File: src/rtl/mesh_term_tx_pkg.sv
// Shared mesh packet definitions: header layout, field offsets and the
// terminal-position legality check used by generators and checkers alike.
package mesh_term_tx_pkg;

    localparam int unsigned NXT_JUMP_W = 8;
    localparam int unsigned COORD_W    = 4;
    localparam int unsigned MODE_W     = 1;
    localparam int unsigned HDR_W      = NXT_JUMP_W + 2 * COORD_W + MODE_W;

    // Header sits above the payload, next-jump byte at the packet MSB.
    typedef struct packed {
        logic [NXT_JUMP_W-1:0] nxt_jump;
        logic [COORD_W-1:0]    row;
        logic [COORD_W-1:0]    col;
        logic                  mode;
    } pkt_hdr_t;

    function automatic int unsigned payload_w(input int unsigned pakg_size);
        return pakg_size - HDR_W;
    endfunction

    function automatic int unsigned mode_lsb(input int unsigned pakg_size);
        return pakg_size - HDR_W;
    endfunction

    function automatic int unsigned col_lsb(input int unsigned pakg_size);
        return mode_lsb(pakg_size) + MODE_W;
    endfunction

    function automatic int unsigned row_lsb(input int unsigned pakg_size);
        return col_lsb(pakg_size) + COORD_W;
    endfunction

    function automatic int unsigned jump_lsb(input int unsigned pakg_size);
        return row_lsb(pakg_size) + COORD_W;
    endfunction

    // Terminals live on the mesh border ring, excluding the four corners.
    function automatic logic is_terminal(
        input logic [COORD_W-1:0] row,
        input logic [COORD_W-1:0] col,
        input int unsigned        rows,
        input int unsigned        cols
    );
        logic row_edge;
        logic col_edge;
        logic row_in;
        logic col_in;
        row_edge = (32'(row) == 32'd0) || (32'(row) == rows + 32'd1);
        col_edge = (32'(col) == 32'd0) || (32'(col) == cols + 32'd1);
        row_in   = (32'(row) >= 32'd1) && (32'(row) <= rows);
        col_in   = (32'(col) >= 32'd1) && (32'(col) <= cols);
        return (row_edge && col_in) || (col_edge && row_in);
    endfunction

endpackage

File: src/rtl/mesh_term_fifo.sv
// First-word-fall-through packet buffer with modulo-depth pointers;
// the head reads as zero while the buffer is empty.
module mesh_term_fifo #(
    parameter int unsigned PAKG_SIZE  = 32,
    parameter int unsigned FIFO_DEPTH = 16
) (
    input  logic                             clk,
    input  logic                             rst_n,
    input  logic                             push,
    input  logic                             pop,
    input  logic [PAKG_SIZE-1:0]             wdata,
    output logic [PAKG_SIZE-1:0]             rdata,
    output logic [$clog2(FIFO_DEPTH+1)-1:0]  count,
    output logic                             empty
);

    localparam int unsigned PTR_W = (FIFO_DEPTH > 1) ? $clog2(FIFO_DEPTH) : 1;
    localparam int unsigned CNT_W = $clog2(FIFO_DEPTH + 1);

    logic [PAKG_SIZE-1:0] mem [FIFO_DEPTH];
    logic [PTR_W-1:0]     wr_ptr;
    logic [PTR_W-1:0]     rd_ptr;
    logic                 do_push;
    logic                 do_pop;

    function automatic logic [PTR_W-1:0] next_ptr(input logic [PTR_W-1:0] p);
        return (p == PTR_W'(FIFO_DEPTH - 1)) ? '0 : p + PTR_W'(1);
    endfunction

    assign empty   = (count == '0);
    assign do_pop  = pop && !empty;
    assign do_push = push && ((count != CNT_W'(FIFO_DEPTH)) || do_pop);
    assign rdata   = empty ? '0 : mem[rd_ptr];

    always_ff @(posedge clk) begin
        if (!rst_n) begin
            wr_ptr <= '0;
            rd_ptr <= '0;
            count  <= '0;
        end else begin
            if (do_push) wr_ptr <= next_ptr(wr_ptr);
            if (do_pop)  rd_ptr <= next_ptr(rd_ptr);
            case ({do_push, do_pop})
                2'b10:   count <= count + CNT_W'(1);
                2'b01:   count <= count - CNT_W'(1);
                default: count <= count;
            endcase
        end
    end

    // Storage needs no reset: pointers and the empty gate hide stale words.
    always_ff @(posedge clk) begin
        if (do_push) mem[wr_ptr] <= wdata;
    end

endmodule

File: src/rtl/mesh_term_tx.sv
// Mesh terminal injector: formats producer packets, drops illegal
// destinations with an error pulse, and buffers them toward the router.
module mesh_term_tx
    import mesh_term_tx_pkg::*;
#(
    parameter int unsigned ROWS       = 4,
    parameter int unsigned COLUMNS    = 4,
    parameter int unsigned PAKG_SIZE  = 32,
    parameter int unsigned FIFO_DEPTH = 16
) (
    input  logic                             clk_i,
    input  logic                             rst_i,
    input  logic                             in_valid_i,
    output logic                             in_ready_o,
    input  logic [COORD_W-1:0]               in_row_i,
    input  logic [COORD_W-1:0]               in_col_i,
    input  logic                             in_mode_i,
    input  logic [PAKG_SIZE-HDR_W-1:0]       in_payload_i,
    output logic                             pndng_o,
    output logic [PAKG_SIZE-1:0]             data_out_o,
    input  logic                             popin_i,
    output logic                             err_o,
    output logic [$clog2(FIFO_DEPTH+1)-1:0]  count_o,
    output logic [31:0]                      sent_cnt_o
);

    localparam int unsigned CNT_W = $clog2(FIFO_DEPTH + 1);

    pkt_hdr_t             hdr;
    logic [PAKG_SIZE-1:0] pkt;
    logic                 legal;
    logic                 hs;
    logic                 push;
    logic                 empty;

    always_comb begin
        hdr          = '0;
        hdr.nxt_jump = '0;
        hdr.row      = in_row_i;
        hdr.col      = in_col_i;
        hdr.mode     = in_mode_i;
        pkt          = {hdr, in_payload_i};
    end

    // A pop in the same cycle frees a slot, so a full buffer still accepts.
    assign in_ready_o = rst_i && ((count_o < CNT_W'(FIFO_DEPTH)) || popin_i);
    assign legal      = is_terminal(in_row_i, in_col_i, ROWS, COLUMNS);
    assign hs         = in_valid_i && in_ready_o;
    assign push       = hs && legal;
    assign pndng_o    = !empty;

    always_ff @(posedge clk_i) begin
        if (!rst_i) begin
            err_o      <= 1'b0;
            sent_cnt_o <= '0;
        end else begin
            err_o <= hs && !legal;
            if (popin_i && pndng_o) sent_cnt_o <= sent_cnt_o + 32'd1;
        end
    end

    mesh_term_fifo #(
        .PAKG_SIZE  (PAKG_SIZE),
        .FIFO_DEPTH (FIFO_DEPTH)
    ) u_fifo (
        .clk   (clk_i),
        .rst_n (rst_i),
        .push  (push),
        .pop   (popin_i),
        .wdata (pkt),
        .rdata (data_out_o),
        .count (count_o),
        .empty (empty)
    );

endmodule
File: config.mk
export PLATFORM = ihp-sg13g2
export DESIGN_NAME = mesh_term_tx
export DESIGN_NICKNAME = d
export VERILOG_FILES = /design/src/rtl/mesh_term_tx_pkg.sv /design/src/rtl/mesh_term_fifo.sv /design/src/rtl/mesh_term_tx.sv
export SDC_FILE = /design/constraint.sdc
export NUM_CORES = 1
export LEC_CHECK = 0
export ABC_CLOCK_PERIOD_IN_PS = 5600
export BUFFER_PORTS_ARGS = -buffer_cell sg13g2_buf_2
export CAP_MARGIN = 20
export CORE_MARGIN = 35
export CORE_UTILIZATION = 60
export DETAILED_ROUTE_END_ITERATION = 8
export GPL_TIMING_DRIVEN = 0
export PLACE_DENSITY = 0.81
export RECOVER_POWER = 25
export SLEW_MARGIN = 20
export SYNTH_ARGS = -nofsm -noshare
export SYNTH_HDL_FRONTEND = slang
export SYNTH_SLANG_ARGS = --single-unit
export TNS_END_PERCENT = 5
File: constraint.sdc
create_clock -name clk_i -period 5.6 [get_ports clk_i]
set_clock_uncertainty 0.2 [all_clocks]
set_input_delay 1.12 -clock clk_i [delete_from_list [all_inputs] [get_ports clk_i]]
set_output_delay 1.12 -clock clk_i [all_outputs]
set_load 0.02 [all_outputs]
======== Word-level counts from Yosys, hierarchy flattened ========
Memories as Yosys holds them, arrays and structs flattened. A register that Yosys moved wholly into a read port is not among the register bits.
Cells that the tools add are included.
storage, ports and cells
  word-level logic and storage cells ...... 52
  bits in registers ....................... 46
  memories ................................ 1
  bits of input ports ..................... 28
  bits in writable memories ............... 384
  output and inout bits ................... 72
cells by class
  order comparisons ....................... 5
  equality and inequality tests ........... 7
  add/sub/neg operators ................... 5
  reductions and logical operators ........ 21
  muxes and demuxes ....................... 8
memory list
  name        words  bits a word  read ports  clocked after memory_dff  write ports  RTL line              text
  u_fifo.mem  16     24           1           1                         1            mesh_term_fifo.sv:20  logic [PAKG_SIZE-1:0] mem [FIFO_DEPTH];
operator list
  cell                     count
  $add A32 B1 Y32 const B  1
  $mux W32                 1
  $mux W4                  4
  $logic_and A1 B1 Y1      10
  $pmux W5 S2              1
  $add A4 B1 Y4 const B    2
  $eq A4 B3 Y1 const B     2
  $eq A4 B4 Y1 const B     2
  $ge A4 B1 Y1 const B     2
  $le A4 B3 Y1 const B     2
  $logic_not A4 Y1         2
  $add A5 B1 Y5 const B    1
  $logic_not A5 Y1         1
  $logic_or A1 B1 Y1       5
  $lt A5 B5 Y1 const B     1
  $ne A5 B5 Y1 const B     1
  $sub A5 B1 Y5 const B    1
  $eq A2 B1 Y1 const B     1
  $eq A2 B2 Y1 const B     1
  $logic_not A1 Y1         2
  $mux W1                  2
  $reduce_bool A2 Y1       1

======== Logic depth before layout (Yosys ltp) ========
Gate-level depths: netlist (run 1).
  word-level depth ........................ 8
  mapped depth ............................ 11
  gate-level depth less buffers ........... 6

======== Hierarchy ========
From an unflattened synthesis (run 1), not the netlist that was laid out.
unflattened totals
  cell total of the unflattened synthesis .. 1787
  area, all modules ....................... 48277.5 µm²
modules (own cells, without submodules)
  module          area an instance (µm²)  instances  cells each  seq. area each (µm²)
  mesh_term_fifo  45140.4                 1          1607        25915.1
  mesh_term_tx    3137.1                  1          180         1616.6

======== Worst setup path before layout (run 1) ========
Ideal clock, no wire load.
  path type ............................... input to output
  start ................................... input port rst_i
  end ..................................... output port in_ready_o
  required time ........................... 4280 ps
  path slack .............................. 2879 ps
  stages on the path ...................... 2
  buffers on the path ..................... 1
  arrival time ............................ 1401 ps
  path through ............................ buf_1 and2_1
on the way
  cells in the longest elaborated chain, start to end .. 1
RTL lines
  item                 RTL line            text
  start: declaration   mesh_term_tx.sv:12  input logic rst_i,
  $logic_and A1 B1 Y1  mesh_term_tx.sv:46  assign in_ready_o = rst_i && ((count_o < CNT_W'(FIFO_DEPTH)) || popin_i);
  end: declaration     mesh_term_tx.sv:14  output logic in_ready_o,
No other way between the ends.

==> results of run 1 <==
[metrics by stage]
| step | instances | setup slack [ps] |
|---|---|---|
| global route | 2054 | 1369 |
| floorplan | 1818 | 2879 |
| detailed placement | 1988 | 1910 |
| CTS | 2054 | 1510 |
| finish | 2054 | 1548 |
| global placement | 1887 | 2403 |
[cell type report]
type                    count  area [um2]  share of cell area
inverters                  17       92.53            0.002072
tie cells                 442        3208             0.07182
multi-input cells         756       13680              0.3063
clock buffers              66        2798             0.06264
flip-flops and latches    434       21260              0.4760
repair buffers            170        1288             0.02884
plain buffers             169        2339             0.05236
[layer usage]
metal	vias to the layer above	routed length, um
Metal5	-	0
Metal4	0	1791
Metal1	6326	-
Metal3	214	33510
Metal2	5925	40820
[power by group through the flow]
stage | sequential (mW) | combinational, mW | clock, mW
global route | 4.32 | 1.03 | 2.56
finish | 4.31 | 0.974 | 2.46
detailed placement | 4.35 | 0.973 | 0
global placement | 4.35 | 0.915 | 0
CTS | 4.31 | 0.978 | 2.47
floorplan | 4.35 | 0.640 | 0
[worst max-delay path: stages (launching register included)]
cell and delay (ps):
dfrbpq_1 200, buf_1 140, buf_2 180, buf_1 410, buf_1 300, buf_1 400, mux4_1 180, a21oi_1 80
a221oi_1 310, buf_2 190
[Yosys cell counts, types with 18 or more instances]
library cell / number
nand4_1: 18
mux2_1: 364
buf_8: 26
buf_1: 91
dfrbpq_1: 434
buf_16: 20
mux4_1: 112
nand2_1: 20
xor2_1: 18
xnor2_1: 20
nor2_1: 54
and2_1: 29
nor2b_1: 40
[cell families (layout without fill, tap and decap cells)]
logic type / after synthesis / count (layout) / share of synthesized area
AOI/OAI and AO/OA: 33 / 33 / 0.009341
xor gates and xnor gates: 38 / 38 / 0.01464
buffers and inverters: 186 / 422 / 0.07022
DFF: 434 / 434 / 0.5644
muxes: 476 / 476 / 0.2886
other: 2 / 442 / 0.0003853
and+or+nand+nor: 209 / 209 / 0.05245
[state kept, by name (all words and copies together), names as in the netlist, named ones only]
register       cells
u_fifo.mem       384
sent_cnt_o        32
u_fifo.count       5
u_fifo.rd_ptr      4
u_fifo.wr_ptr      4
err_o              1
[path summary, 6_finish.rpt]
path	start	endpoint	slack [ps]	cells past startpoint
setup / recovery	flip-flop	data_out_o[13]	1550	9
hold / removal	u_fifo.mem[5][19]	u_fifo.mem[5][19]	70	1
setup reg to reg	u_fifo.count[4]	u_fifo.mem[10][11]	3280	11
hold reg to reg	u_fifo.mem[5][19]	u_fifo.mem[5][19]	70	1
==> metrics.md, run 1 <==
| Metric | Value |
|---|---|
| Status | finished, final reports clean |
| Switch share | 0.1818 |
| RSZ-0062 raised after global routing | no |
| Peak supply drop | ~3.6 mV |
| Hold-fix buffers, CTS | 0 |
| Top cell type's share of synthesized area | 0.5644 |
| Yosys warns | 1 |
| WHS | roughly 72 ps |
| Starting DRC count in detailed routing | ~640 |
| Critical path arrival | between 2000 and 3000 ps |
| N_diodes | 0 |
| Fillers | roughly 2400 |
| # DRC | 0 |
| Die H | 320.6 um |
| Slew Viols, Final | 0 |
| Metal4 global-route usage | 0.003519 |
| Crit path time final | roughly 4100 ps |
| Area grow syn2layout | 18.56% |
| Worst path required time | about 4300 ps |
| Tap cells | 0 |
| Top FF cell, synth | dfrbpq_1 |
| CTS tree | done |
| Final setup violation count | 0 |
| Drt wl/cell | between 30 and 40 um |
| Clock network fraction of total power | 0.318 |
| GR peak layer | Metal2 |
| Post-Place Cell Area | about 42000 um2 |
| Synth Register Bits | 434 |
| Hold Crit Class | flip-flop to flip-flop |
| Worst-Margin Slew | between 500 and 600 ps |
| Metal2 GRT Util | 0.2293 |
| Relative slew margins | 0.7710 |
| Total of max-cap violations | 0 |
| Post-DP HPWL | a little under 60000 um |
| GR Util Metal3 | 0.1501 |
| Fin util | 0.7269 |
| Peak Freq | about 250 MHz |
| Layout Nets | between 2000 and 2500 |
| Clock transition at path regs | ~30 ps |
| Most frequent cells in the layout | dfrbpq_1 (434), tiehi (434), mux2_1 (364), buf_1 (247), mux4_1 (112) |
| Core area | around 61000 um2 |
| Number of port buffers | between 60 and 70 |
| Crit Path Class | flip-flop to output pin |
| Maximum clock path buffer count | 3 |
| Synth area leader | dfrbpq_1 |
| Crit Path Max Fanout | 8 |
| Initial Util | 0.6131 |
| Postcts setup bufs | 0 |
| Die area | a little over 100000 um2 |
| Fin. Hold Viols | 0 |
| Grt total ovfl | 0 |
| DRT Wirelength | about 76000 um |
| Total CTS buffers | between 60 and 70 |
| Crit end category | output pin |
| Startpoint Class | flip-flop |
| Largest net degree at the start of global routing | 9 |
| Routability cong. | 0.5059 |
| P per Cell Area | around 170 nW/um2 |
| Layout cell share with drive strength beyond 1 | 0.07838 |
| P_int | around 6.3 mW |
| TritonRoute pass-1 iters | 4 |
| Final instance area | approximately 45000 um2 |
| Register area share after synthesis | 0.5644 |
| LEAKAGE | between 1000 and 1500 nW |
| Gate power share | 0.126 |
| Vias in the first global route | approximately 13000 |
| Register share of total power | 0.556 |
| Global Route Usage Sum | 0.09376 |
| Rows | between 60 and 70 |
| DR vias | between 10000 and 15000 |
| Sinks on the clock net | 434 |
| Pwr Total | 7.753 mW |
| I/O Pins | 100 |
| # resized after CTS | 0 |
| Setup TNS | 0 ps |
| Max-fanout violation count | 0 |
| Crit share post-route | 0.7236 |
| Die W | 320.6 um |
| Detail Route Antenna Nets | 0 |
| CTS H-Tree Depth | 3 |
| Gate Count Post-Synth | ~1400 |
| Wire length of the first global-routing pass | about 110000 um |
| Clk root buf | buf_8 |
| Psw | roughly 1.4 mW |
| Number of library cell types mapped by synthesis | 36 |
| Initial antenna violation count | 0 |
| Synth area leaders | dfrbpq_1 (56%), mux2_1 (18%), mux4_1 (11%) |
| Clock Latency Late Sink | 340 ps |
| Mapped Area | between 30000 and 40000 um2 |
| Synth Area per Inst | between 20 and 30 um2 |
| Via density | 6.069 |
No activity file was read; power rests on OpenSTA's default activity.
==> inputs of run 2 (changes only) <==
Settings changed: ABC_CLOCK_PERIOD_IN_PS 5600 to 3520, CORE_UTILIZATION 60 to 55, PLACE_DENSITY 0.81 to 0.79.
Clock period 5.6 ns to 3.52 ns, I/O delays scaled along.
==> run 2 against run 1 <==
Global-route usage is 0.61 points lower. Critical path depth did not move. Cell count did not move. Clock power grew 60%. Critical path type unchanged. Largest cell class unchanged. Largest power group unchanged.
==> metrics.md, run 2 (synthesized netlist as in run 1, its figures left out) <==
| Metric | Value |
|---|---|
| P per Cell Area | 276.4 nW/um2 (+59%) |
| Crit Path Class | flip-flop to output pin |
| Slew Viols, Final | 0 (unchanged) |
| Clk root buf | buf_8 |
| Crit share post-route | 0.9371 |
| Clock Latency Late Sink | 340 ps (about the same) |
| Largest registers | u_fifo.mem: 384 flops, sent_cnt_o: 32 flops, u_fifo.count: 5 flops |
| Area grow syn2layout | 18.62% (about the same) |
| Routability cong. | 0.5061 (about the same) |
| LEAKAGE | 1720 nW (+25%) |
| Rows | 68 (+4.6%) |
| CTS tree | done |
| Largest net degree at the start of global routing | 9 (unchanged) |
| Crit path time final | roughly 3300 ps |
| Crit-path max cell delay | 330 ps (-80 ps) |
| Wire length of the first global-routing pass | 110200 um (+0.83%) |
| Initial Util | 0.5603 (-0.05286) |
| Peak supply drop | 3.700 mV (+2.1%) |
| TritonRoute pass-1 iters | 4 (unchanged) |
| Max stage delay cell, worst path | buf_1 |
| Crit Path Max Fanout | 8 (unchanged) |
| Critical path arrival | 2390 ps (-340 ps) |
| Grt total ovfl | 0 (unchanged) |
| WHS | 70.53 ps (-1.278 ps) |
| Most flop-heavy register | u_fifo.mem |
| Fin. Hold Viols | 0 (unchanged) |
| DRT Wirelength | 76160 um (about the same) |
| Crit end category | output pin |
| Fillers | 2937 (+22%) |
| Peak Freq | about 300 MHz |
| Crit-path leading delay family | buffers and inverters |
| DR vias | 12350 (-0.90%) |
| Worst-Margin Slew | 655.3 ps (+81.17 ps) |
| Clock transition at path regs | 30 ps (about the same) |
| N_diodes | 0 (unchanged) |
| I/O Pins | 100 (unchanged) |
| Total of max-cap violations | 0 (unchanged) |
| Multi-input gate area | 13680 um2 (unchanged) |
| Core area | 67240 um2 (+9.4%) |
| Hold-fix buffers, CTS | 0 (unchanged) |
| Setup TNS | 0 ps (unchanged) |
| Vias in the first global route | 13260 (-0.63%) |
| Starting DRC count in detailed routing | 624 (-2.0%) |
| CTS H-Tree Depth | 3 (unchanged) |
| Die W | 331.7 um (+3.5%) |
| Number of port buffers | 69 (unchanged) |
| Placed Cells | 1988 (unchanged) |
| Status | finished, final reports clean |
| Postcts setup bufs | 0 (unchanged) |
| Pwr Total | 12.35 mW (+59%) |
| Hold Crit Class | flip-flop to flip-flop |
| Final Non-Filler Cells | 2054 (unchanged) |
| Initial antenna violation count | 0 (unchanged) |
| Final setup violation count | 0 (unchanged) |
| Tap cells | 0 (unchanged) |
| Via density | 6.014 (-0.90%) |
| Max-fanout violation count | 0 (unchanged) |
| Largest register FFs | 384 (unchanged) |
| Global Route Usage Sum | 0.08770 (-0.006060) |
| FF+latch area | 21260 um2 (unchanged) |
| Post-DP HPWL | 57490 um (-1.1%) |
| Worst path required time | 2620 ps (-1660 ps) |
| Worst path buffer plus inverter count | 6 (unchanged) |
| Relative slew margins | 0.7386 (-0.03237) |
| # DRC | 0 (unchanged) |
| Layout Nets | 2082 (unchanged) |
| Detail Route Antenna Nets | 0 (unchanged) |
| Sinks on the clock net | 434 (unchanged) |
| Critical-path cell list | buf_1 -> buf_2 -> buf_1 -> buf_2 -> buf_1 -> mux4_1 -> mux4_1 -> nor2b_1 -> buf_2 |
| Total CTS buffers | 64 (unchanged) |
| Startpoint Class | flip-flop |
| Die H | 331.7 um (+3.5%) |
| Most frequent cells in the layout | dfrbpq_1 (434), tiehi (434), mux2_1 (364), buf_1 (242), mux4_1 (112) |
| Layout cell share with drive strength beyond 1 | 0.08082 (+0.002434) |
| RSZ-0062 raised after global routing | no |
| Die area | 110000 um2 (+7.1%) |
| Maximum clock path buffer count | 3 (unchanged) |
| Drt wl/cell | 37.08 um (about the same) |
run 2: cell count changes in the layout (fill, tap and decap cells not counted):
cell / previous run / this run
dlygate4sd2_1: 1 / 2
buf_8: 27 / 28
nor2_2: 0 / 1
buf_4: 8 / 7
buf_2: 46 / 50
nor4_1: 6 / 7
nor3_2: 2 / 3
buf_1: 247 / 242
nor2_1: 56 / 55
nor3_1: 6 / 5
nor4_2: 1 / 0
run 2: through the flow:
stage | utilization | cell area (um2) | setup slack, ps
after floorplan | - | 40870 | 1354
after global placement | 0.6171 | 41490 | 780.6
after detailed placement | 0.6280 | 42220 | 309.6
after CTS | 0.6696 | 45020 | 29.55
after global routing | 0.6646 | 44690 | 46.12
final | 0.6646 | 44690 | 221.3
run 2: path summary, 6_finish.rpt:
path / depth (start not counted) / slack, ps / to / from
worst min register to register: 1 / 70 / u_fifo.mem[5][23] / u_fifo.mem[5][23]
worst min-delay path: 1 / 70 / u_fifo.mem[5][23] / u_fifo.mem[5][23]
worst max register to register: 11 / 1200 / u_fifo.mem[15][11] / u_fifo.count[4]
worst max-delay path: 9 / 220 / data_out_o[12] / flip-flop
run 2: timing repair:
action	4_1_cts	5_1_grt
hold endpoints to repair	0	0
pin swaps	0	0
gates cloned	0	0
endpoints found under the setup margin	12	9
gates resized for setup	1	7
run 2: worst register-to-register path, stage by stage, from the launching register on:
cell	delay [ps]
dfrbpq_1	210
nand2b_2	40
nand3_1	120
nor3_2	120
buf_8	110
nand4_1	110
buf_1	160
nor2_1	80
buf_1	270
buf_8	160
buf_1	360
mux2_1	250
run 2: per-layer routing:
metal / global-route usage / wire length, um / part of all wire / up-vias
Metal1: - / - / - / 6321
Metal2: 0.2101 / 39950 / 0.52 / 5794
Metal4: 0.002453 / 1651 / 0.022 / 0
Metal3: 0.1446 / 34560 / 0.45 / 238
Metal5: 0 / 0 / 0 / -
run 2: report_power, final:
| part | switching (mW) | internal [mW] | total, mW |
|---|---|---|---|
| Sequential | 0.0378 | 6.82 | 6.86 |
| Combinational | 0.817 | 0.737 | 1.55 |
| Clock | 1.41 | 2.52 | 3.93 |
run 2: area by class of cell:
class | count | share of cell area
Tie cell | 442 | 0.07178
Sequential cell | 434 | 0.4758
Timing Repair Buffer | 170 | 0.02911
Buffer | 169 | 0.05258
Clock buffer | 66 | 0.06261
Multi-Input combinational cell | 756 | 0.3061
Inverter | 17 | 0.002071
==> inputs of run 3 (changes only) <==
Settings changed: CORE_MARGIN 35 to not set.
==> run 3 against run 2 <==
Die area is 20% lower. Cell area about the same. Cell count did not move. First-iteration DRC count up 6.1%. Fmax fell by 1.1%. Hold slack lost 1.3 ps. Sequential cell count is the same. Global-route usage rose by 2.2 points. Clock power is essentially flat. Total power is 0.26% lower. Count of clock-buffer cells in the layout is the same.
==> metrics.md, run 3 (synthesized netlist as in run 1, its figures left out) <==
| Metric | Value |
|---|---|
| Worst slack, placed | 249.2 ps (-60.46 ps) |
| Core area | 67120 um2 (-0.18%) |
| Routability cong. | 0.4883 (-3.5%) |
| Wire length of the first global-routing pass | 108700 um (-1.3%) |
| CTS tree | done |
| Drt wl/cell | 36.23 um (-2.3%) |
| Detail Route Antenna Nets | 0 (unchanged) |
| Crit path time final | 3335 ps (+36.15 ps) |
| Setup TNS | 0 ps (unchanged) |
| Peak supply drop | 5.697 mV (+54%) |
| Post-Place Cell Area | 42220 um2 (unchanged) |
| Crit share post-route | 0.9474 (+0.01027) |
| Postcts setup bufs | 0 (unchanged) |
| DRT Wirelength | 74420 um (-2.3%) |
| Switch share | 0.1815 (-0.001868) |
| Clock transition at path regs | 30 ps (about the same) |
| Critical path arrival | 2430 ps (+40 ps) |
| CTS H-Tree Depth | 3 (unchanged) |
| Startpoint Class | flip-flop |
| Critical R2R Launch | u_fifo.count[4] |
| Total of max-cap violations | 0 (unchanged) |
| Most frequent cells in the layout | dfrbpq_1 (434), tiehi (434), mux2_1 (364), buf_1 (241), mux4_1 (112) |
| Largest register FFs | 384 (unchanged) |
| Most flop-heavy register | u_fifo.mem |
| Layout Nets | 2082 (unchanged) |
| Largest net degree at the start of global routing | 9 (unchanged) |
| Post-DP HPWL | 55470 um (-3.5%) |
| Area grow syn2layout | 18.63% (about the same) |
| Rows | 68 (unchanged) |
| # DRC | 0 (unchanged) |
| Peak Freq | 299.9 MHz (-1.1%) |
| Layout cell share with drive strength beyond 1 | 0.08082 (unchanged) |
| Final Non-Filler Cells | 2054 (unchanged) |
| Via density | 5.982 (-0.53%) |
| Die W | 296.7 um (-11%) |
| Hold path depth | 1 (unchanged) |
| Global Route Usage Sum | 0.1100 (+0.02228) |
| Starting DRC count in detailed routing | 662 (+6.1%) |
| Placed Cells | 1988 (unchanged) |
| Hold Crit Class | flip-flop to flip-flop |
| Number of port buffers | 69 (unchanged) |
| Crit end category | output pin |
| Register share of total power | 0.557 (about the same) |
| Max-fanout violation count | 0 (unchanged) |
| Setup slack, reg-to-reg | 1140 ps (-60 ps) |
| Multi-input gate area | 13680 um2 (about the same) |
| Final instance area | 44690 um2 (about the same) |
| Status | finished, final reports clean |
| Worst-Margin Slew | 673.6 ps (+18.31 ps) |
| Clock network fraction of total power | 0.320 (about the same) |
| Worst path required time | 2620 ps (about the same) |
| Grt total ovfl | 0 (unchanged) |
| Slew Viols, Final | 0 (unchanged) |
| Clk root buf | buf_8 |
| Crit Path Max Fanout | 8 (unchanged) |
| Final setup violation count | 0 (unchanged) |
| Fin. Hold Viols | 0 (unchanged) |
| Tap cells | 0 (unchanged) |
| Final WS setup | 185.1 ps (-36.15 ps) |
| Initial Util | 0.5613 (+0.001030) |
| RSZ-0062 raised after global routing | no |
| Largest registers | u_fifo.mem: 384 flops, sent_cnt_o: 32 flops, u_fifo.count: 5 flops |
| Hold_sp | u_fifo.mem[14][23] |
| Pwr Total | 12.32 mW (-0.26%) |
| Relative slew margins | 0.7313 (-0.007302) |
| N_diodes | 0 (unchanged) |
| Gate power share | 0.123 (-0.003) |
| TritonRoute pass-1 iters | 5 (+1) |
| Worst Hold Path EP | u_fifo.mem[14][23] |
| P per Cell Area | 275.6 nW/um2 (-0.27%) |
| P_int | 10.08 mW (about the same) |
| Reg2Reg Depth | 11 (unchanged) |
| I/O Pins | 100 (unchanged) |
| Vias in the first global route | 13240 (-0.19%) |
| Hold-fix buffers, CTS | 0 (unchanged) |
| FF+latch area | 21260 um2 (unchanged) |
| Fillers | 2931 (-0.20%) |
| Die area | 88040 um2 (-20%) |
| Clock Latency Late Sink | 350 ps (about the same) |
| Die H | 296.7 um (-11%) |
| LEAKAGE | 1714 nW (-0.35%) |
| Psw | 2.235 mW (-1.3%) |
| DR vias | 12290 (-0.53%) |
| Initial antenna violation count | 0 (unchanged) |
| Maximum clock path buffer count | 3 (unchanged) |
| Total CTS buffers | 64 (unchanged) |
| Sinks on the clock net | 434 (unchanged) |
| Reg-to-Reg End | u_fifo.mem[8][11] |
| Crit Path Class | flip-flop to output pin |
==> run 3: cell types whose count changed in the layout (fill, tap and decap cells not counted) <==
cell and change:
nor2_2 -1, buf_1 -1, buf_4 +1, nor2_1 +1
==> run 3: per-layer routing <==
metal   track usage  vias up  wire length, um
Metal2       0.2684     5751            39040
Metal3       0.1794      211            33770
Metal5            0        -                0
Metal1            -     6326                -
Metal4    0.0008728        0             1615
==> run 3: worst max-delay path: stages (launching register included) <==
cell,delay (ps)
dfrbpq_1,190
buf_1,200
buf_2,160
buf_1,320
buf_2,220
buf_1,310
mux4_1,170
mux4_1,160
nor2b_1,190
buf_2,150
==> run 3: how the worst max path moves through the flow <==
stage	from	to	depth (start not counted)
2_1_floorplan	in_col_i[0]	u_fifo.mem[3][0]	11
3_3_place_gp	flip-flop	data_out_o[20]	6
3_5_place_dp	in_col_i[0]	u_fifo.mem[13][12]	14
4_1_cts	flip-flop	data_out_o[20]	9
5_1_grt	flip-flop	data_out_o[19]	9
6_report	flip-flop	data_out_o[19]	9
==> run 3: cell type report <==
cell class	instances	area share
Sequential cell	434	0.4757
Multi-Input combinational cell	756	0.3060
Tie cell	442	0.07178
Clock buffer	66	0.06260
Buffer	169	0.05270
Timing Repair Buffer	170	0.02915
Inverter	17	0.002070
==> run 3: metrics by stage <==
stage | utilization | hold WS (ps)
after CTS | 0.6708 | 73.36
after floorplan | - | 54.06
after global routing | 0.6659 | 80.05
final | 0.6659 | 69.23
after global placement | 0.6182 | 63.18
after detailed placement | 0.6291 | 66.08
==> run 3: power groups by stage <==
stage          registers, mW  logic [mW]  clock network [mW]
2_1_floorplan           6.92        1.02                   0
5_1_grt                 6.87        1.62                4.12
3_5_place_dp            6.92        1.54                   0
6_report                6.86        1.52                3.94
4_1_cts                 6.86        1.54                3.94
3_3_place_gp            6.92        1.45                   0
==> run 3: what timing repair did <==
item                                    4_1_cts  5_1_grt
pin swaps                                     0        0
endpoints found under the setup margin       13        8
hold endpoints to repair                      0        0
gates resized for setup                       2        6
